This run uses the IHP SG13G2 PDK with a modified .lib file. The gates' delay, capacitance and power values were changed, so the results differ from those of the original IHP SG13G2. The other PDK files (.lef, .gds, wire RC) are unchanged.

## src/rtl/instr_fetch_unit.sv

```systemverilog
// Instruction fetch: owns the PC, fetches over req/ack, presents one registered COMMAND to decode.
// Optional HLT detection and fetch halt is enabled by defining HALT_DETECT_EN.
module instr_fetch_unit #(
   parameter int          ADDR_W   = 16,
   parameter logic [ADDR_W-1:0] RESET_PC = '0,
   parameter logic [15:0] NOP_WORD = 16'hC0E0
) (
   input  logic              clk,
   input  logic              reset,
   output logic              imem_req,
   output logic [ADDR_W-1:0] imem_addr,
   input  logic              imem_ack,
   input  logic [15:0]       imem_rdata,
   input  logic              stall,
   input  logic              pc_load,
   input  logic [ADDR_W-1:0] pc_target,
   output logic [15:0]       COMMAND,
   output logic              cmd_valid,
   output logic [ADDR_W-1:0] cmd_pc,
   output logic              halted
);

   typedef enum logic [2:0] {
      S_IDLE, S_REQ, S_HOLD, S_DISCARD
`ifdef HALT_DETECT_EN
      , S_HALT
`endif
   } state_t;

   state_t            state_q, state_d;
   logic [ADDR_W-1:0] pc_q, pc_d;
   logic [ADDR_W-1:0] disc_addr_q, disc_addr_d;
   logic [15:0]       cmd_q, cmd_d;
   logic              cmd_valid_q, cmd_valid_d;
   logic [ADDR_W-1:0] cmd_pc_q, cmd_pc_d;
   logic [15:0]       skid_q, skid_d;
   logic [ADDR_W-1:0] skid_pc_q, skid_pc_d;
   logic              in_halt;
   logic              slot_free;
`ifdef HALT_DETECT_EN
   logic              halted_q, halted_d;

   function automatic logic is_hlt(input logic [15:0] w);
      return (w[15:14] == 2'b11) && (w[7:4] == 4'hF);
   endfunction
`endif

   // DISCARD keeps presenting the abandoned address until memory acks it.
   assign imem_req  = (state_q == S_REQ) || (state_q == S_DISCARD);
   assign imem_addr = (state_q == S_DISCARD) ? disc_addr_q : pc_q;
   assign slot_free = !cmd_valid_q || !stall;
   assign COMMAND   = cmd_q;
   assign cmd_valid = cmd_valid_q;
   assign cmd_pc    = cmd_pc_q;

   always_comb begin
      state_d     = state_q;
      pc_d        = pc_q;
      disc_addr_d = disc_addr_q;
      cmd_d       = cmd_q;
      cmd_valid_d = cmd_valid_q;
      cmd_pc_d    = cmd_pc_q;
      skid_d      = skid_q;
      skid_pc_d   = skid_pc_q;
      in_halt     = 1'b0;
`ifdef HALT_DETECT_EN
      halted_d    = halted_q;
      in_halt     = (state_q == S_HALT);
`endif

      if (cmd_valid_q && !stall) begin
         cmd_valid_d = 1'b0;
         cmd_d       = NOP_WORD;
      end

      case (state_q)
         S_IDLE: state_d = S_REQ;
         S_REQ: begin
            if (imem_ack) begin
               pc_d = pc_q + 1'b1;
               if (slot_free) begin
                  cmd_d       = imem_rdata;
                  cmd_pc_d    = pc_q;
                  cmd_valid_d = 1'b1;
`ifdef HALT_DETECT_EN
                  if (is_hlt(imem_rdata)) begin
                     halted_d = 1'b1;
                     state_d  = S_HALT;
                  end
`endif
               end else begin
                  skid_d    = imem_rdata;
                  skid_pc_d = pc_q;
                  state_d   = S_HOLD;
               end
            end
         end
         S_HOLD: begin
            if (!stall) begin
               cmd_d       = skid_q;
               cmd_pc_d    = skid_pc_q;
               cmd_valid_d = 1'b1;
               state_d     = S_REQ;
`ifdef HALT_DETECT_EN
               if (is_hlt(skid_q)) begin
                  halted_d = 1'b1;
                  state_d  = S_HALT;
               end
`endif
            end
         end
         S_DISCARD: if (imem_ack) state_d = S_REQ;
         default: state_d = state_q;
      endcase

      // Redirect overrides everything above, including a same-cycle ack.
      if (pc_load && !in_halt) begin
         pc_d        = pc_target;
         cmd_valid_d = 1'b0;
         cmd_d       = NOP_WORD;
         cmd_pc_d    = cmd_pc_q;
`ifdef HALT_DETECT_EN
         halted_d    = halted_q;
`endif
         if (imem_req && !imem_ack) begin
            state_d     = S_DISCARD;
            disc_addr_d = imem_addr;
         end else begin
            state_d = S_REQ;
         end
      end
   end

   always_ff @(posedge clk or posedge reset) begin
      if (reset) begin
         state_q     <= S_IDLE;
         pc_q        <= RESET_PC;
         disc_addr_q <= RESET_PC;
         cmd_q       <= NOP_WORD;
         cmd_valid_q <= 1'b0;
         cmd_pc_q    <= RESET_PC;
         skid_q      <= 16'h0;
         skid_pc_q   <= RESET_PC;
      end else begin
         state_q     <= state_d;
         pc_q        <= pc_d;
         disc_addr_q <= disc_addr_d;
         cmd_q       <= cmd_d;
         cmd_valid_q <= cmd_valid_d;
         cmd_pc_q    <= cmd_pc_d;
         skid_q      <= skid_d;
         skid_pc_q   <= skid_pc_d;
      end
   end

`ifdef HALT_DETECT_EN
   always_ff @(posedge clk or posedge reset) begin
      if (reset) halted_q <= 1'b0;
      else       halted_q <= halted_d;
   end
   assign halted = halted_q;
`else
   assign halted = 1'b0;
`endif

endmodule

```

## config.mk

```make
export PLATFORM = ihp-sg13g2
export DESIGN_NAME = instr_fetch_unit
export DESIGN_NICKNAME = d
export VERILOG_FILES = /design/src/rtl/instr_fetch_unit.sv
export SDC_FILE = /design/constraint.sdc
export NUM_CORES = 1
export LEC_CHECK = 0
export BUFFER_PORTS_ARGS = -buffer_cell sg13g2_buf_1
export CORE_MARGIN = 20
export CORE_UTILIZATION = 45
export DETAILED_ROUTE_END_ITERATION = 8
export LIB_FILES = /design/modified/sg13g2_stdcell_typ_1p20V_25C.lib
export PLACE_DENSITY = 0.74
export SLEW_MARGIN = 20
export SYNTH_ARGS = -nofsm -noshare
export SYNTH_HDL_FRONTEND = slang
export SYNTH_SLANG_ARGS = --single-unit
```

## constraint.sdc

```tcl
create_clock -name clk -period 2.1 [get_ports clk]
set_input_delay 0.42 -clock clk [delete_from_list [all_inputs] [get_ports clk]]
set_output_delay 0.42 -clock clk [all_outputs]
set_load 0.1 [all_outputs]
```

## ihp-sg13g2_excerpts/config.mk

```make
# From ihp-sg13g2/config.mk (excerpt)
# A value set with ?= is a default, which the design's own settings replace.
export DONT_USE_CELLS += \
sg13g2_lgcp_1 \
sg13g2_sighold \
sg13g2_slgcp_1 \
sg13g2_dfrbp_2
export MIN_ROUTING_LAYER    ?= Metal2
export MAX_ROUTING_LAYER    ?= Metal5
```

## ihp-sg13g2_excerpts/tech.lef

```lef
# From ihp-sg13g2/lef/sg13g2_tech.lef (excerpt)
LAYER Metal2
  TYPE ROUTING ;
  DIRECTION VERTICAL ;
  PITCH 0.48 ;
  WIDTH 0.20 ;
END Metal2
LAYER Metal3
  TYPE ROUTING ;
  DIRECTION HORIZONTAL ;
  PITCH 0.42 ;
  WIDTH 0.20 ;
END Metal3
LAYER Metal4
  TYPE ROUTING ;
  DIRECTION VERTICAL ;
  PITCH 0.48 ;
  WIDTH 0.20 ;
END Metal4
LAYER Metal5
  TYPE ROUTING ;
  DIRECTION HORIZONTAL ;
  PITCH 0.42 ;
  WIDTH 0.20 ;
END Metal5
# From ihp-sg13g2/lef/sg13g2_stdcell.lef (excerpt)
SITE CoreSite
  CLASS CORE ;
  SIZE 0.48 BY 3.78 ;
END CoreSite
```

## ihp-sg13g2_excerpts/setRC.tcl

```tcl
# From ihp-sg13g2/setRC.tcl (excerpt)
# Resistance in kohm and capacitance in pF, per um of wire. Final timing uses extracted values instead.
set_layer_rc -layer Metal2 -resistance 2.53519E-03 -capacitance 1.69121E-04
set_layer_rc -layer Metal3 -resistance 1.54329E-03 -capacitance 1.82832E-04
set_layer_rc -layer Metal4 -resistance 6.31424E-04 -capacitance 1.66454E-04
set_layer_rc -layer Metal5 -resistance 6.84051E-04 -capacitance 8.57431E-05
set_wire_rc -signal -resistance 2.07259E-03 -capacitance 1.73072E-04
set_wire_rc -clock -resistance 2.48603E-03 -capacitance 1.44812E-04
```

## ihp-sg13g2_excerpts/modified/cells.lib

```liberty
/* modified .lib (not the original values) */
/* Excerpt of the modified library that the flow read. It holds, for a selection of cell families,
   the type with the most total area after synthesis (run 1). Some cells of the worst setup path
   after synthesis (run 1) are included. Some of that path's arcs have their delay table, with only
   the index points near the path's slews and loads. Where several tables fit an arc's edges, the
   slowest sets its delay; tables that set no delay on this path are left out. The other tables are
   samples, cut to their first index points. Everything else is left out. */
/* /design/modified/sg13g2_stdcell_typ_1p20V_25C.lib (modified) */
library (sg13g2_stdcell_typ_1p20V_25C) {
  delay_model : table_lookup;
  capacitive_load_unit (1,pf);
  leakage_power_unit : "1pW";
  time_unit : "1ns";
  voltage_unit : "1V";
  input_threshold_pct_fall : 50;
  input_threshold_pct_rise : 50;
  nom_voltage : 1.2;
  output_threshold_pct_fall : 50;
  output_threshold_pct_rise : 50;
  slew_lower_threshold_pct_fall : 20;
  slew_lower_threshold_pct_rise : 20;
  slew_upper_threshold_pct_fall : 80;
  slew_upper_threshold_pct_rise : 80;
  power_lut_template (POWER_7x7ds1) {
    variable_1 : input_transition_time;
    variable_2 : total_output_net_capacitance;
  }
  lu_table_template (TIMING_DELAY_7x7ds1) {
    variable_1 : input_net_transition;
    variable_2 : total_output_net_capacitance;
  }
  power_lut_template (passive_POWER_7x1ds1) {
    variable_1 : input_transition_time;
  }
  cell (sg13g2_a22oi_1) {
    area : 10.8486;
    cell_leakage_power : 174.97;
    pin (Y) {
      direction : "output";
      function : "!((A1*A2)+(B1*B2))";
      timing () {
        related_pin : "A1";
        timing_sense : negative_unate;
        timing_type : combinational;
        cell_rise (TIMING_DELAY_7x7ds1) {
          index_1 ("0.0186, 0.0966");
          index_2 ("0.001, 0.0234, 0.039");
          values ( \
            "0.05029, 0.172562, 0.256439", \
            "0.076286, 0.203536, 0.287761" \
          );
        }
      }
    }
    pin (A1) {
      direction : "input";
      capacitance : 0.00338293;
    }
    pin (A2) {
      direction : "input";
      capacitance : 0.0033743;
    }
    pin (B1) {
      direction : "input";
      capacitance : 0.00331128;
    }
    pin (B2) {
      direction : "input";
      capacitance : 0.00328678;
    }
  }
  cell (sg13g2_and4_1) {
    area : 14.5152;
    cell_leakage_power : 199.001;
    pin (X) {
      direction : "output";
      function : "(A*B*C*D)";
      timing () {
        related_pin : "A";
        timing_sense : positive_unate;
        timing_type : combinational;
        cell_rise (TIMING_DELAY_7x7ds1) {
          index_1 ("0.0186, 0.0966, 0.174");
          index_2 ("0.001, 0.0234");
          values ( \
            "0.0944399, 0.163219", \
            "0.119404, 0.188753", \
            "0.139793, 0.209903" \
          );
        }
      }
    }
    pin (A) {
      direction : "input";
      capacitance : 0.00189582;
    }
    pin (B) {
      direction : "input";
      capacitance : 0.00199663;
    }
    pin (C) {
      direction : "input";
      capacitance : 0.00199295;
    }
    pin (D) {
      direction : "input";
      capacitance : 0.00199932;
    }
  }
  cell (sg13g2_buf_1) {
    area : 7.2576;
    cell_leakage_power : 142.309;
    pin (X) {
      direction : "output";
      function : "A";
      internal_power () {
        related_pin : "A";
        rise_power (POWER_7x7ds1) {
          index_1 ("0.0186, 0.0966");
          index_2 ("0.001, 0.0234, 0.039");
          values ( \
            "0.00382866, 0.00410336, 0.00409631", \
            "0.00364684, 0.003872, 0.00392346" \
          );
        }
      }
    }
    pin (A) {
      direction : "input";
      capacitance : 0.00174281;
    }
  }
  cell (sg13g2_buf_8) {
    area : 23.5872;
    pin (X) {
      direction : "output";
      function : "A";
      timing () {
        related_pin : "A";
        timing_sense : positive_unate;
        timing_type : combinational;
        cell_rise (TIMING_DELAY_7x7ds1) {
          index_1 ("0.174, 0.3294");
          index_2 ("0.001, 0.1872, 0.312");
          values ( \
            "0.0946208, 0.155405, 0.190304", \
            "0.123075, 0.18743, 0.222046" \
          );
        }
      }
    }
    pin (A) {
      direction : "input";
      capacitance : 0.00659565;
    }
  }
  cell (sg13g2_dfrbpq_1) {
    area : 48.9888;
    cell_leakage_power : 653.46;
    pin (Q) {
      direction : "output";
      function : "IQ";
      timing () {
        related_pin : "CLK";
        timing_sense : non_unate;
        timing_type : rising_edge;
        cell_rise (TIMING_DELAY_7x7ds1) {
          index_1 ("0.0186, 0.0966, 0.174");
          index_2 ("0.0648, 0.108");
          values ( \
            "0.235719, 0.319399", \
            "0.262252, 0.345987", \
            "0.28012, 0.363829" \
          );
        }
      }
    }
    pin (CLK) {
      direction : "input";
      capacitance : 0.00238192;
      internal_power () {
        rise_power (passive_POWER_7x1ds1) {
          index_1 ("0.0186, 0.0966");
          values ( \
            "0.0086165, 0.00831519" \
          );
        }
      }
    }
    pin (D) {
      direction : "input";
      capacitance : 0.00122087;
    }
    pin (RESET_B) {
      direction : "input";
      capacitance : 0.00437453;
    }
    ff (IQ,IQN) {
      clear : "RESET_B'";
      clocked_on : "CLK";
      next_state : "D";
    }
  }
  cell (sg13g2_inv_1) {
    area : 5.4432;
    cell_leakage_power : 90.0946;
    pin (Y) {
      direction : "output";
      function : "!(A)";
      timing () {
        related_pin : "A";
        timing_sense : negative_unate;
        timing_type : combinational;
        cell_rise (TIMING_DELAY_7x7ds1) {
          index_1 ("0.0186, 0.0966");
          index_2 ("0.001, 0.0234, 0.039");
          values ( \
            "0.0185082, 0.0764072, 0.115323", \
            "0.0358501, 0.114641, 0.155108" \
          );
        }
      }
    }
    pin (A) {
      direction : "input";
      capacitance : 0.00209324;
    }
  }
  cell (sg13g2_mux2_1) {
    area : 18.144;
    cell_leakage_power : 209.388;
    pin (X) {
      direction : "output";
      function : "(!S*A0)+(S*A1)";
      timing () {
        related_pin : "S";
        timing_sense : negative_unate;
        timing_type : combinational;
        when : "(A0 * !A1)";
        cell_rise (TIMING_DELAY_7x7ds1) {
          index_1 ("0.0966, 0.174");
          index_2 ("0.0648, 0.108");
          values ( \
            "0.213552, 0.290189", \
            "0.226705, 0.303311" \
          );
        }
      }
      internal_power () {
        related_pin : "S";
        rise_power (POWER_7x7ds1) {
          index_1 ("0.0186, 0.0966");
          index_2 ("0.001, 0.0234");
          values ( \
            "0.0058999, 0.00614729", \
            "0.00584053, 0.00607537" \
          );
        }
      }
    }
    pin (A0) {
      direction : "input";
      capacitance : 0.00216883;
    }
    pin (A1) {
      direction : "input";
      capacitance : 0.00225;
    }
    pin (S) {
      direction : "input";
      capacitance : 0.00393924;
    }
  }
  cell (sg13g2_nand2_1) {
    area : 7.2576;
    pin (Y) {
      direction : "output";
      function : "!(A*B)";
      timing () {
        related_pin : "B";
        timing_sense : negative_unate;
        timing_type : combinational;
        cell_fall (TIMING_DELAY_7x7ds1) {
          index_1 ("0.0186, 0.0966");
          index_2 ("0.001, 0.0234");
          values ( \
            "0.0206859, 0.0756233", \
            "0.0352197, 0.0973854" \
          );
        }
      }
    }
    pin (A) {
      direction : "input";
      capacitance : 0.00230874;
    }
    pin (B) {
      direction : "input";
      capacitance : 0.0023825;
    }
  }
  cell (sg13g2_nand3_1) {
    area : 9.072;
    cell_leakage_power : 92.4159;
    pin (Y) {
      direction : "output";
      function : "!(A*B*C)";
    }
    pin (A) {
      direction : "input";
      capacitance : 0.00230382;
    }
    pin (B) {
      direction : "input";
      capacitance : 0.00240759;
    }
    pin (C) {
      direction : "input";
      capacitance : 0.00238334;
    }
  }
  cell (sg13g2_nor3_1) {
    area : 9.072;
    cell_leakage_power : 86.5265;
    pin (Y) {
      direction : "output";
      function : "!(A+B+C)";
      timing () {
        related_pin : "A";
        timing_sense : negative_unate;
        timing_type : combinational;
        cell_rise (TIMING_DELAY_7x7ds1) {
          index_1 ("0.0186, 0.0966, 0.174");
          index_2 ("0.001, 0.0234");
          values ( \
            "0.0629486, 0.225994", \
            "0.0839188, 0.248447", \
            "0.0966542, 0.26624" \
          );
        }
      }
    }
    pin (A) {
      direction : "input";
      capacitance : 0.00216791;
    }
    pin (B) {
      direction : "input";
      capacitance : 0.00217603;
    }
    pin (C) {
      direction : "input";
      capacitance : 0.00208711;
    }
  }
  cell (sg13g2_o21ai_1) {
    area : 9.072;
    cell_leakage_power : 162.099;
    pin (Y) {
      direction : "output";
      function : "!((A1+A2)*B1)";
      timing () {
        related_pin : "A1";
        timing_sense : negative_unate;
        timing_type : combinational;
        cell_rise (TIMING_DELAY_7x7ds1) {
          index_1 ("0.0186, 0.0966, 0.174");
          index_2 ("0.001, 0.0234");
          values ( \
            "0.0621626, 0.207973", \
            "0.0886739, 0.23811", \
            "0.105912, 0.263901" \
          );
        }
      }
    }
    pin (A1) {
      direction : "input";
      capacitance : 0.00320297;
    }
    pin (A2) {
      direction : "input";
      capacitance : 0.00317357;
    }
    pin (B1) {
      direction : "input";
      capacitance : 0.00304915;
    }
  }
  cell (sg13g2_or4_1) {
    area : 14.5152;
    cell_leakage_power : 179.958;
    pin (X) {
      direction : "output";
      function : "(A+B+C+D)";
      timing () {
        related_pin : "A";
        timing_sense : positive_unate;
        timing_type : combinational;
        cell_rise (TIMING_DELAY_7x7ds1) {
          index_1 ("0.0186, 0.0966");
          index_2 ("0.001, 0.0234");
          values ( \
            "0.0533645, 0.108381", \
            "0.0873977, 0.142293" \
          );
        }
      }
    }
    pin (A) {
      direction : "input";
      capacitance : 0.00227731;
    }
    pin (B) {
      direction : "input";
      capacitance : 0.00219749;
    }
    pin (C) {
      direction : "input";
      capacitance : 0.00216866;
    }
    pin (D) {
      direction : "input";
      capacitance : 0.00209642;
    }
  }
  cell (sg13g2_tielo) {
    area : 7.2576;
    cell_leakage_power : 77.5163;
    pin (L_LO) {
      direction : "output";
      function : "0";
    }
  }
  cell (sg13g2_xnor2_1) {
    area : 14.5152;
    cell_leakage_power : 216.191;
    pin (Y) {
      direction : "output";
      function : "!(A^B)";
      timing () {
        related_pin : "A";
        timing_sense : non_unate;
        timing_type : combinational;
        cell_rise (TIMING_DELAY_7x7ds1) {
          index_1 ("0.0186, 0.0966");
          index_2 ("0.001, 0.0234, 0.039");
          values ( \
            "0.0337256, 0.115577, 0.171335", \
            "0.0508014, 0.135521, 0.191505" \
          );
        }
      }
    }
    pin (A) {
      direction : "input";
      capacitance : 0.00590288;
    }
    pin (B) {
      direction : "input";
      capacitance : 0.00534273;
    }
  }
}
```

Results with the modified .lib:
# Use of the excerpt's cells after synthesis (run 1)
[synth_cell_usage]
columns = ["cell_type", "count", "area_um2"]
rows = [
  ["dfrbpq_1", 99, 4849.9],
  ["mux2_1", 98, 1778.1],
  ["buf_1", 31, 225.0],
  ["a22oi_1", 18, 195.3],
  ["nand3_1", 19, 172.4],
  ["xnor2_1", 10, 145.2],
  ["o21ai_1", 14, 127.0],
  ["nand2_1", 16, 116.1],
  ["inv_1", 19, 103.4],
  ["nor3_1", 10, 90.7],
  ["and4_1", 5, 72.6],
  ["buf_8", 2, 47.2],
  ["or4_1", 1, 14.5],
  ["tielo", 1, 7.3],
  ["other types (16)", 73, 740.3],
  ["all cells", 416, 8684.9],
]

# Worst setup path after synthesis (run 1), arc by arc
# OpenSTA, ideal clock, no wires.
[synth_path_start]
kind = "reg2out"
launch_clk_at_ns = 0.0000
[synth_path_arcs]
columns = ["cell_type", "pins", "edge_in_out", "input_transition_ns", "output_load_pF", "cell_delay_ns"]
rows = [
  ["dfrbpq_1", "CLK to Q", "rise to rise", 0.0000, 0.1067, 0.3106],
  ["buf_8", "A to X", "rise to rise", 0.3060, 0.0184, 0.1248],
  ["nand2_1", "B to Y", "rise to fall", 0.0291, 0.0017, 0.0244],
  ["buf_1", "A to X", "fall to fall", 0.0161, 0.0251, 0.0885],
  ["buf_1", "A to X", "fall to fall", 0.0680, 0.0390, 0.1317],
  ["mux2_1", "S to X", "fall to rise", 0.1013, 0.1022, 0.2807],
]
[synth_path_end]
arrival_ns = 0.9606
required_ns = 1.6800
setup_slack_ns = 0.7194

Results with the modified .lib:
==> impl_results.md, run 1 <==
- DP HPWL: around 13000 um
- Fin crit period: 1.542 ns
- Final setup viols: 0
- Crit path capture type: output port
- Highest metal used: Metal5
- Status: finished, violations left
- Crit Path Max Fanout: 8
- Internal power: 3.618 mW
- Largest family of logic cells by synthesized area: multiplexers
- Number of vias in the routed layout: 3439
- Metal3 wire len: 7243 um
- Syn_nets: approximately 450
- Sw frac: 0.3008
- Clk Latency, worst-skew pair: 0.20 ns
- Critical setup path kind: reg2out
- Worst Max-Slew Pin Slew: 0.3690 ns
- Switching power: about 1.6 mW
- Clock sink count: just under 100
- Number of max-cap violations: 0
- Cell with the most instances after synthesis: dfrbpq_1
- Worst VDD drop: 5.063 mV
- DRT antenna net count: 0
- Routed wire length: about 17000 um
- Setup tns final: 0 ns
- Core outline area: around 19000 um2
- Placed inst area: about 9200 um2
- Failing checks: fanout limit
- Cts bufs inserted: 17
- # IOs: 88
- Top FF cell, synth: dfrbpq_1
- Synth area leader: dfrbpq_1
- First-pass GRT wire length: around 26000 um
- Yosys reg bits: 99
- RSZ-0062 raised after global routing: false
- Final Hold Vio Count: 0
- Synth top area cells: dfrbpq_1 56%, mux2_1 20%, buf_1 2.6%, a22oi_1 2.2%, nand3_1 2.0%
- Pins over their fanout limit: 1
- Slew Viols, Final: 0
- Starting DRT DRC Count: 238
- Post_cts resized: 0
- Synth warn: 1
- Vias in the first global route: 3692
- Highest Clock Rate: roughly 0.65 GHz
- Post-route cell area: 10180 um2
- Share of layout cells above drive strength 1: 0.06391
- Grt ovf: 0
- Clock slew at the register clock pins of the worst setup and hold paths: 0.02 ns
- # hold bufs at CTS: 0
- Pwr Density: between 500 and 600 nW/um2
- Sequential fraction of the synthesis area: 0.5584
- Comb pwr share: 0.224
- Die height: 178.9 um
- Post-synth top cells: 99 x dfrbpq_1, 98 x mux2_1, 31 x buf_1, 19 x inv_1, 19 x nand3_1
- Tightest Hold Check Type: reg2reg
- Drt pass-1 iters: 4
- TritonCTS clock tree: built
- Leak: 802.5 nW
- Number of inserted diodes: 0
- CP required: about 1.7 ns
- Worst Path Arrival: 1.12 ns
- Total Die Area: 32020 um2
- Metal4 routed WL: around 520 um
- Synthesis-to-finish area growth: 17.19%
- Yosys cell types: 30
- Post-synthesis mux area share: 0.2047
- WL Metal2: approximately 9000 um
- Post-Syn Area: 8686 um2
- Fin nets: between 500 and 600
- Cell row count: 36
- Die width: 178.9 um
- Drt drc: 0
- Clock skew: around 0.0042 ns
- Largest net degree at the start of global routing: 17
- Taps Inserted: 0
- Sequential Power Share: 0.504
- Worst setup SP type: register
- Number of port buffers: 86
- Fillers: 993
- Cell count after synthesis: 416
- XOR/XNOR Fraction of Synth Area: 0.01671
- Clk buf depth: 2
- Crit share post-route: 0.7342
- Post-CTS Setup Inserts: 0
- Max-Slew Margin vs Limit: 0.8528
- Routability cong.: 0.5269
- Simple-gate share of the synthesized area: 0.1030
- Compound-Gate Fraction of Synth Area: 0.05863
- Synth top area share: 0.5584
- Htree depth: 4
- Mean post-synth cell area: 20.88 um2
- Initial Utilization: 0.4601
- CTS Root Cell: buf_8
- Global-route usage over all layers: 0.07289
- WL/cell: around 32 um
- Clk network pwr share: 0.272
- Via/cell ratio: 6.464
- Initial antenna violation count: 0
## per-layer routing
| metal | global-route usage | vias up |
|---|---|---|
| Metal1 | - | 1758 |
| Metal2 | 0.1887 | 1592 |
| Metal3 | 0.1107 | 86 |
| Metal4 | 0.001144 | 3 |
| Metal5 | 0 | - |
## registers in the layout, indices dropped and copies added, names as in the netlist
signal	count
pc_q	16
COMMAND	16
cmd_pc	16
skid_pc_q	16
disc_addr_q	16
state_q	2
skid_q	16
cmd_valid	1
## through the flow
stage / std cells / hold WS [ns] / total power [mW] / utilization / setup slack (ns)
final: 532 / 0.2032 / 5.175 / 0.5392 / 0.5582
after CTS: 532 / 0.2062 / 5.216 / 0.5392 / 0.5145
after detailed placement: 502 / 0.2023 / 3.792 / 0.4895 / 0.7304
after global placement: 502 / 0.1973 / 3.757 / 0.4895 / 0.7499
after global routing: 532 / 0.2115 / 5.380 / 0.5392 / 0.4528
after floorplan: 416 / 0.1956 / 3.565 / - / 0.2768
## layout by cell type, fill, tap and decap left out
cell	n
a21o_1	2
a22oi_1	18
buf_4	13
buf_16	16
and4_1	5
nand3_1	19
or3_1	1
nand2b_1	11
nor3_1	10
dfrbpq_1	99
tielo	1
buf_1	130
inv_1	19
buf_2	1
or4_1	1
a21oi_2	1
nor4_1	3
nor3_2	1
nand2_1	16
nor2b_1	2
xnor2_1	10
nand3b_1	4
nand4_1	7
nor4_2	1
nor2_1	10
buf_8	1
a21oi_1	13
a221oi_1	2
and2_1	3
mux2_1	98
o21ai_1	14
## path summary, 6_finish.rpt
kind	start	end	slack (ns)	cells after the start
worst max register to register	state_q[0]$_DFFE_PP0P_	COMMAND[9]$_DFF_PP0_	1.03	6
worst min register to register	cmd_pc[5]$_DFFE_PP0P_	cmd_pc[5]$_DFFE_PP0P_	0.20	1
min in group asynchronous	reset	COMMAND[12]$_DFF_PP0_	0.46	2
worst min-delay path	cmd_pc[5]$_DFFE_PP0P_	cmd_pc[5]$_DFFE_PP0P_	0.20	1
max in group asynchronous	reset	COMMAND[11]$_DFF_PP0_	1.12	5
worst max-delay path	state_q[0]$_DFFE_PP0P_	imem_addr[9]	0.56	5
## power by group through the flow
stage          combinational [mW]  sequential, mW  clock (mW)
6_report                     1.16            2.61        1.41
5_1_grt                      1.23            2.65        1.50
4_1_cts                      1.17            2.61        1.43
3_5_place_dp                 1.17            2.62           0
3_3_place_gp                 1.15            2.61           0
2_1_floorplan               0.644            2.92           0
## kinds of logic (layout without fill, tap and decap cells)
logic type                count (synthesis)  in the layout
and+or+nand+nor                          94             94
other                                     1              1
xor gates and xnor gates                 10             10
muxes                                    98             98
buffers and inverters                    64            180
DFF                                      99             99
AOI/OAI and AO/OA                        50             50
## area by class of cell
cell class                 instances  area, um2  area share
sequential                        99       4850      0.4765
multi-input combinational        252       3328      0.3269
timing repair buffer             131      952.6     0.09358
clock buffer                      30      938.0     0.09216
inverter                          19      103.4     0.01016
tie                                1      7.258   0.0007130
## critical path: stages, from the launching register on
cell,delay [ns]
dfrbpq_1,0.16
nand2_1,0.13
buf_1,0.13
buf_1,0.12
mux2_1,0.11
buf_1,0.27
Power figures use the tool's default switching activity.
==> inputs of run 2 (changes only) <==
==> constraint.sdc (replaced) <==
create_clock -name clk -period 1.5 [get_ports clk]
set_input_delay 0.3 -clock clk [delete_from_list [all_inputs] [get_ports clk]]
set_output_delay 0.3 -clock clk [all_outputs]
set_load 0.1 [all_outputs]
Results with the modified .lib:
==> impl_results.md, run 2 (synthesis results as in run 1) <==
- Pins over their fanout limit: 1 (unchanged)
- Fillers: 1005 (was 993)
- Number of max-cap violations: 0 (unchanged)
- Most common cell after layout, fill and taps aside: buf_1 (unchanged)
- Cts bufs inserted: 17 (unchanged)
- Slew Viols, Final: 0 (unchanged)
- DRT antenna net count: 0 (unchanged)
- Starting DRT DRC Count: 190 (was 238)
- # IOs: 88 (unchanged)
- First-pass GRT wire length: 25740 um (was 25920 um)
- Grt ovf: 0 (unchanged)
- Crit share post-route: 0.8580
- Number of port buffers: 86 (unchanged)
- Share of layout cells above drive strength 1: 0.06554 (was 0.06391)
- Worst Max-Slew Pin Slew: 0.3635 ns (was 0.3690 ns)
- Initial antenna violation count: 0 (unchanged)
- Cell row count: 36 (unchanged)
- Hold Path Depth: 1 (unchanged)
- Clock sink count: 99 (unchanged)
- Pwr Density: 712.0 nW/um2 (was 508.4 nW/um2)
- # placed instances: 504 (was 502)
- Fin nets: 560 (was 558)
- Max-Slew Margin vs Limit: 0.8550 (was 0.8528)
- Vias in the first global route: 3601 (was 3692)
- Final setup viols: 0 (unchanged)
- DP Worst Slack: 0.2706 ns (was 0.7304 ns)
- Worst Path Arrival: 0.99 ns (was 1.12 ns)
- Clock slew at the register clock pins of the worst setup and hold paths: 0.02 ns (about the same)
- Clock skew: 0.004222 ns (was 0.004205 ns)
- Failing checks: fanout limit (unchanged)
- # hold bufs at CTS: 0 (unchanged)
- Synthesis-to-finish area growth: 17.38% (was 17.19%)
- Initial Utilization: 0.4601 (unchanged)
- Hold Path Sink: cmd_pc[15]$_DFFE_PP0P_ (was cmd_pc[5]$_DFFE_PP0P_)
- Crit path capture type: output port (unchanged)
- Highest Clock Rate: 0.7770 GHz
- R2R Path End: pc_q[12]$_DFFE_PP0P_ (was COMMAND[9]$_DFF_PP0_)
- Placed inst area: 9257 um2 (was 9241 um2)
- Hold Startpoint: cmd_pc[15]$_DFFE_PP0P_ (was cmd_pc[5]$_DFFE_PP0P_)
- Drt drc: 0 (unchanged)
- Number of inserted diodes: 0 (unchanged)
- Largest net degree at the start of global routing: 17 (unchanged)
- Total Die Area: 32020 um2 (unchanged)
- Routed wire length: 16730 um (was 16800 um)
- Post-CTS Setup Inserts: 0 (unchanged)
- TritonCTS clock tree: built (unchanged)
- Via/cell ratio: 6.283 (was 6.464)
- Most frequent cells in the layout: 132 x buf_1, 99 x dfrbpq_1, 98 x mux2_1 (was 130 x buf_1, 99 x dfrbpq_1, 98 x mux2_1)
- CP required: 1.20 ns (was 1.68 ns)
- Drt pass-1 iters: 4 (unchanged)
- Die height: 178.9 um (unchanged)
- Critical setup path kind: reg2out (unchanged)
- Status: finished, violations left (unchanged)
- Global-route usage over all layers: 0.07339 (was 0.07289)
- Worst setup SP type: register (unchanged)
- Routability cong.: 0.5301 (was 0.5269)
- Hold slack: 0.2038 ns (was 0.2032 ns)
- Leak: 799.2 nW (was 802.5 nW)
- Crit Path Max Fanout: 8 (unchanged)
- RR Startpoint: state_q[0]$_DFFE_PP0P_ (unchanged)
- Fin util: 0.5401 (was 0.5392)
- Taps Inserted: 0 (unchanged)
- Number of vias in the routed layout: 3355 (was 3439)
- Htree depth: 4 (unchanged)
- WL/cell: 31.34 um (was 31.58 um)
- Flop2flop setup slack: 0.47 ns (was 1.03 ns)
- Fin crit period: around 1.3 ns
- CTS Root Cell: buf_8 (unchanged)
- Post-route cell area: 10200 um2 (was 10180 um2)
- Setup tns final: 0 ns (unchanged)
- DP HPWL: 13000 um (was 13100 um)
- Worst VDD drop: 9.029 mV (was 5.063 mV)
- Tot Pwr: 7.258 mW (was 5.175 mW)
- Setup ws final: 0.2129 ns (was 0.5582 ns)
- Core outline area: 18880 um2 (unchanged)
- Worst-case reg-to-reg path depth: 6 (unchanged)
- Final Hold Vio Count: 0 (unchanged)
- Tightest Hold Check Type: reg2reg (unchanged)
- Clk Latency, worst-skew pair: 0.21 ns (was 0.20 ns)
- RSZ-0062 raised after global routing: false (unchanged)
- Post_cts resized: 0 (unchanged)
- Post-Layout Cell Count: 534 (was 532)
- Die width: 178.9 um (unchanged)
- Clk buf depth: 2 (unchanged)
==> run 2: changes by cell type in the layout (fill, tap and decap cells not counted), sizes merged <==
cell | before | now
buf | 161 | 163
==> run 2: per-layer routing <==
layer	vias to the layer above	track usage	routed length [um]	part of all wire
Metal5	-	0	0	0
Metal4	0	0.002001	332	0.020
Metal3	55	0.1146	7403	0.44
Metal2	1542	0.1851	8997	0.54
Metal1	1758	-	-	-
==> run 2: layout make-up <==
type | count | area (um2) | share of cell area
sequential | 99 | 4850 | 0.4757
multi-input combinational | 252 | 3328 | 0.3264
clock buffer | 30 | 938.0 | 0.09201
tie | 1 | 7.258 | 0.0007119
inverter | 19 | 105.2 | 0.01032
timing repair buffer | 133 | 967.1 | 0.09486
==> run 2: worst max-delay path, stage by stage, from the launching register on <==
cell	delay [ns]
dfrbpq_1	0.17
nand2_1	0.07
buf_1	0.15
mux2_1	0.11
buf_1	0.28
==> run 2: how the worst max path moves through the flow <==
stage | to | slack, ns | cells past startpoint | start
6_report | imem_addr[12] | 0.21 | 4 | state_q[0]$_DFFE_PP0P_
5_1_grt | imem_addr[12] | 0.15 | 4 | state_q[0]$_DFFE_PP0P_
4_1_cts | imem_addr[14] | 0.18 | 4 | state_q[0]$_DFFE_PP0P_
3_5_place_dp | cmd_pc[2]$_DFFE_PP0P_ | 0.27 | 6 | imem_ack
3_3_place_gp | cmd_pc[5]$_DFFE_PP0P_ | 0.32 | 6 | imem_ack
2_1_floorplan | imem_addr[10] | 0.24 | 5 | state_q[0]$_DFFE_PP0P_
==> run 2: power by group <==
group	internal (mW)	switching, mW
combinational	0.363	1.26
clock	1.27	0.708
sequential	3.43	0.228
==> inputs of run 3 (changes only) <==
--- a/config.mk
+++ b/config.mk
@@ -5,13 +5,14 @@
 export SDC_FILE = /design/constraint.sdc
 export NUM_CORES = 1
 export LEC_CHECK = 0
-export BUFFER_PORTS_ARGS = -buffer_cell sg13g2_buf_1
 export CORE_MARGIN = 20
 export CORE_UTILIZATION = 45
 export DETAILED_ROUTE_END_ITERATION = 8
+export DONT_BUFFER_PORTS = 1
 export LIB_FILES = /design/modified/sg13g2_stdcell_typ_1p20V_25C.lib
-export PLACE_DENSITY = 0.74
+export PLACE_DENSITY = 0.68
 export SLEW_MARGIN = 20
 export SYNTH_ARGS = -nofsm -noshare
 export SYNTH_HDL_FRONTEND = slang
 export SYNTH_SLANG_ARGS = --single-unit
+export TNS_END_PERCENT = 30
Results with the modified .lib:
==> impl_results.md, run 3 (synthesis results as in run 1) <==
- Clock skew: 0.004262 ns (was 0.004222 ns)
- Max-Slew Margin vs Limit: 0.8384 (was 0.8550)
- Synthesis-to-finish area growth: 9.526% (was 17.38%)
- Comb pwr share: 0.136 (was 0.223)
- TritonCTS clock tree: built (unchanged)
- Post-CTS Setup Inserts: 0 (unchanged)
- Metal4 routed WL: 247 um (was 332 um)
- # hold bufs at CTS: 0 (unchanged)
- Final Hold Vio Count: 0 (unchanged)
- Drt pass-1 iters: 4 (unchanged)
- Die width: 178.9 um (unchanged)
- CTS Root Cell: buf_8 (unchanged)
- Clk network pwr share: 0.278 (was 0.272)
- Drt drc: 0 (unchanged)
- WL/cell: 36.71 um (was 31.34 um)
- Critical setup path kind: reg2out (unchanged)
- Initial antenna violation count: 0 (unchanged)
- Internal power: 5.003 mW (was 5.065 mW)
- Initial Utilization: 0.4601 (unchanged)
- Fillers: 1004 (was 1005)
- Leak: 860.0 nW (was 799.2 nW)
- Tightest Hold Check Type: in2reg (was reg2reg)
- Slew Viols, Final: 0 (unchanged)
- Worst VDD drop: 5.203 mV (was 9.029 mV)
- Clock sink count: 99 (unchanged)
- Number of max-cap violations: 0 (unchanged)
- Via/cell ratio: 6.930 (was 6.283)
- Worst Path Arrival: 0.93 ns (was 0.99 ns)
- Switching power: 2.146 mW (was 2.192 mW)
- Post-Layout Cell Count: 440 (was 534)
- Clock slew at the register clock pins of the worst setup and hold paths: 0.02 ns (about the same)
- Worst setup SP type: register (unchanged)
- Taps Inserted: 0 (unchanged)
- Status: finished, violations left (unchanged)
- Vias in the first global route: 3207 (was 3601)
- Worst-case reg-to-reg path depth: 4 (was 6)
- Setup tns final: 0 ns (unchanged)
- Core outline area: 18880 um2 (unchanged)
- Global-route usage over all layers: 0.06945 (was 0.07339)
- Pins over their fanout limit: 1 (unchanged)
- Failing checks: fanout limit (unchanged)
- Crit path capture type: output port (unchanged)
- Metal3 wire len: 7239 um (was 7403 um)
- Sequential Power Share: 0.587 (was 0.505)
- Routability cong.: 0.5300 (was 0.5301)
- WL Metal2: 8664 um (was 8997 um)
- Worst Max-Slew Pin Slew: 0.4051 ns (was 0.3635 ns)
- Htree depth: 4 (unchanged)
- DRT antenna net count: 0 (unchanged)
- Hold Path Depth: 1 (unchanged)
- # placed instances: 410 (was 504)
- Cts bufs inserted: 17 (unchanged)
- Largest net degree at the start of global routing: 58 (was 17)
- Most frequent cells in the layout: 99 x dfrbpq_1, 98 x mux2_1, 38 x buf_1 (was 132 x buf_1, 99 x dfrbpq_1, 98 x mux2_1)
- Multi-input logic area: 3328 um2 (unchanged)
- Total Die Area: 32020 um2 (unchanged)
- Fin util: 0.5039 (was 0.5401)
- Number of port buffers: 0 (was 86)
- Crit share post-route: 0.8233 (was 0.8580)
- Die height: 178.9 um (unchanged)
- Highest Clock Rate: 0.8097 GHz (was 0.7770 GHz)
- Crit Path Max Fanout: 8 (unchanged)
- # IOs: 88 (unchanged)
- Final setup viols: 0 (unchanged)
- Clk Latency, worst-skew pair: 0.20 ns (was 0.21 ns)
- First-pass GRT wire length: 24070 um (was 25740 um)
- Most common cell after layout, fill and taps aside: dfrbpq_1 (was buf_1)
- CP required: 1.20 ns (about the same)
- Share of layout cells above drive strength 1: 0.07955 (was 0.06554)
- Number of inserted diodes: 0 (unchanged)
- Routed wire length: 16150 um (was 16730 um)
- Fin crit period: 1.235 ns (was 1.287 ns)
- Cell row count: 36 (unchanged)
- Post_cts resized: 0 (unchanged)
- Pwr Density: 751.6 nW/um2 (was 712.0 nW/um2)
- RSZ-0062 raised after global routing: false (unchanged)
- Starting DRT DRC Count: 112 (was 190)
- Register Area: 4850 um2 (unchanged)
- Grt ovf: 0 (unchanged)
- Fin nets: 466 (was 560)
- DP HPWL: 12210 um (was 13000 um)
- Sw frac: 0.3001 (was 0.3021)
- Clk buf depth: 2 (unchanged)
- Number of vias in the routed layout: 3049 (was 3355)
[run 3: changes by cell type in the layout (fill, tap and decap cells not counted)]
cell   change
buf_1     -94
[run 3: per-stage QoR]
stage | instance area (um2) | total power, mW | hold slack (ns) | setup slack, ns
CTS | 9513 | 7.201 | 0.1481 | 0.2263
finish | 9513 | 7.150 | 0.1554 | 0.2650
global route | 9513 | 7.400 | 0.1460 | 0.1835
global placement | 8575 | 5.169 | 0.2020 | 0.4592
detailed placement | 8575 | 5.202 | 0.2023 | 0.3935
floorplan | 8687 | 4.984 | 0.1956 | 0.2394
[run 3: area by class of cell]
type / instances / share of cell area
Sequential cell: 99 / 0.5098
Inverter: 19 / 0.01106
Tie cell: 1 / 0.0007629
Multi-Input combinational cell: 252 / 0.3498
Clock buffer: 30 / 0.09861
Timing Repair Buffer: 39 / 0.02994
[run 3: power by group through the flow]
stage,combinational [mW],clock [mW],sequential [mW]
finish,0.971,1.98,4.19
global route,1.04,2.10,4.26
CTS,0.983,2.01,4.21
detailed placement,0.981,0,4.22
global placement,0.956,0,4.21
floorplan,0.902,0,4.08
[run 3: critical path: stages (launching register included)]
cell and delay (ns):
dfrbpq_1 0.15, nand2_1 0.15, buf_1 0.14, mux2_1 0.29
[run 3: final timing paths]
check,startpoint,to,slack (ns)
max,state_q[0]$_DFFE_PP0P_,imem_addr[14],0.27
min,pc_load,cmd_valid$_DFF_PP0_,0.16
max reg2reg,state_q[0]$_DFFE_PP0P_,disc_addr_q[11]$_DFFE_PP0P_,0.46
min reg2reg,disc_addr_q[5]$_DFFE_PP0P_,disc_addr_q[5]$_DFFE_PP0P_,0.21
max in group asynchronous,reset,cmd_valid$_DFF_PP0_,0.76
min in group asynchronous,reset,COMMAND[1]$_DFF_PP0_,0.24
[run 3: per-layer routing]
| metal | vias up | part of all wire | GRT usage |
|---|---|---|---|
| Metal1 | 1573 | - | - |
| Metal4 | 0 | 0.015 | 0 |
| Metal3 | 46 | 0.45 | 0.1131 |
| Metal5 | - | 0 | 0 |
| Metal2 | 1430 | 0.54 | 0.1711 |
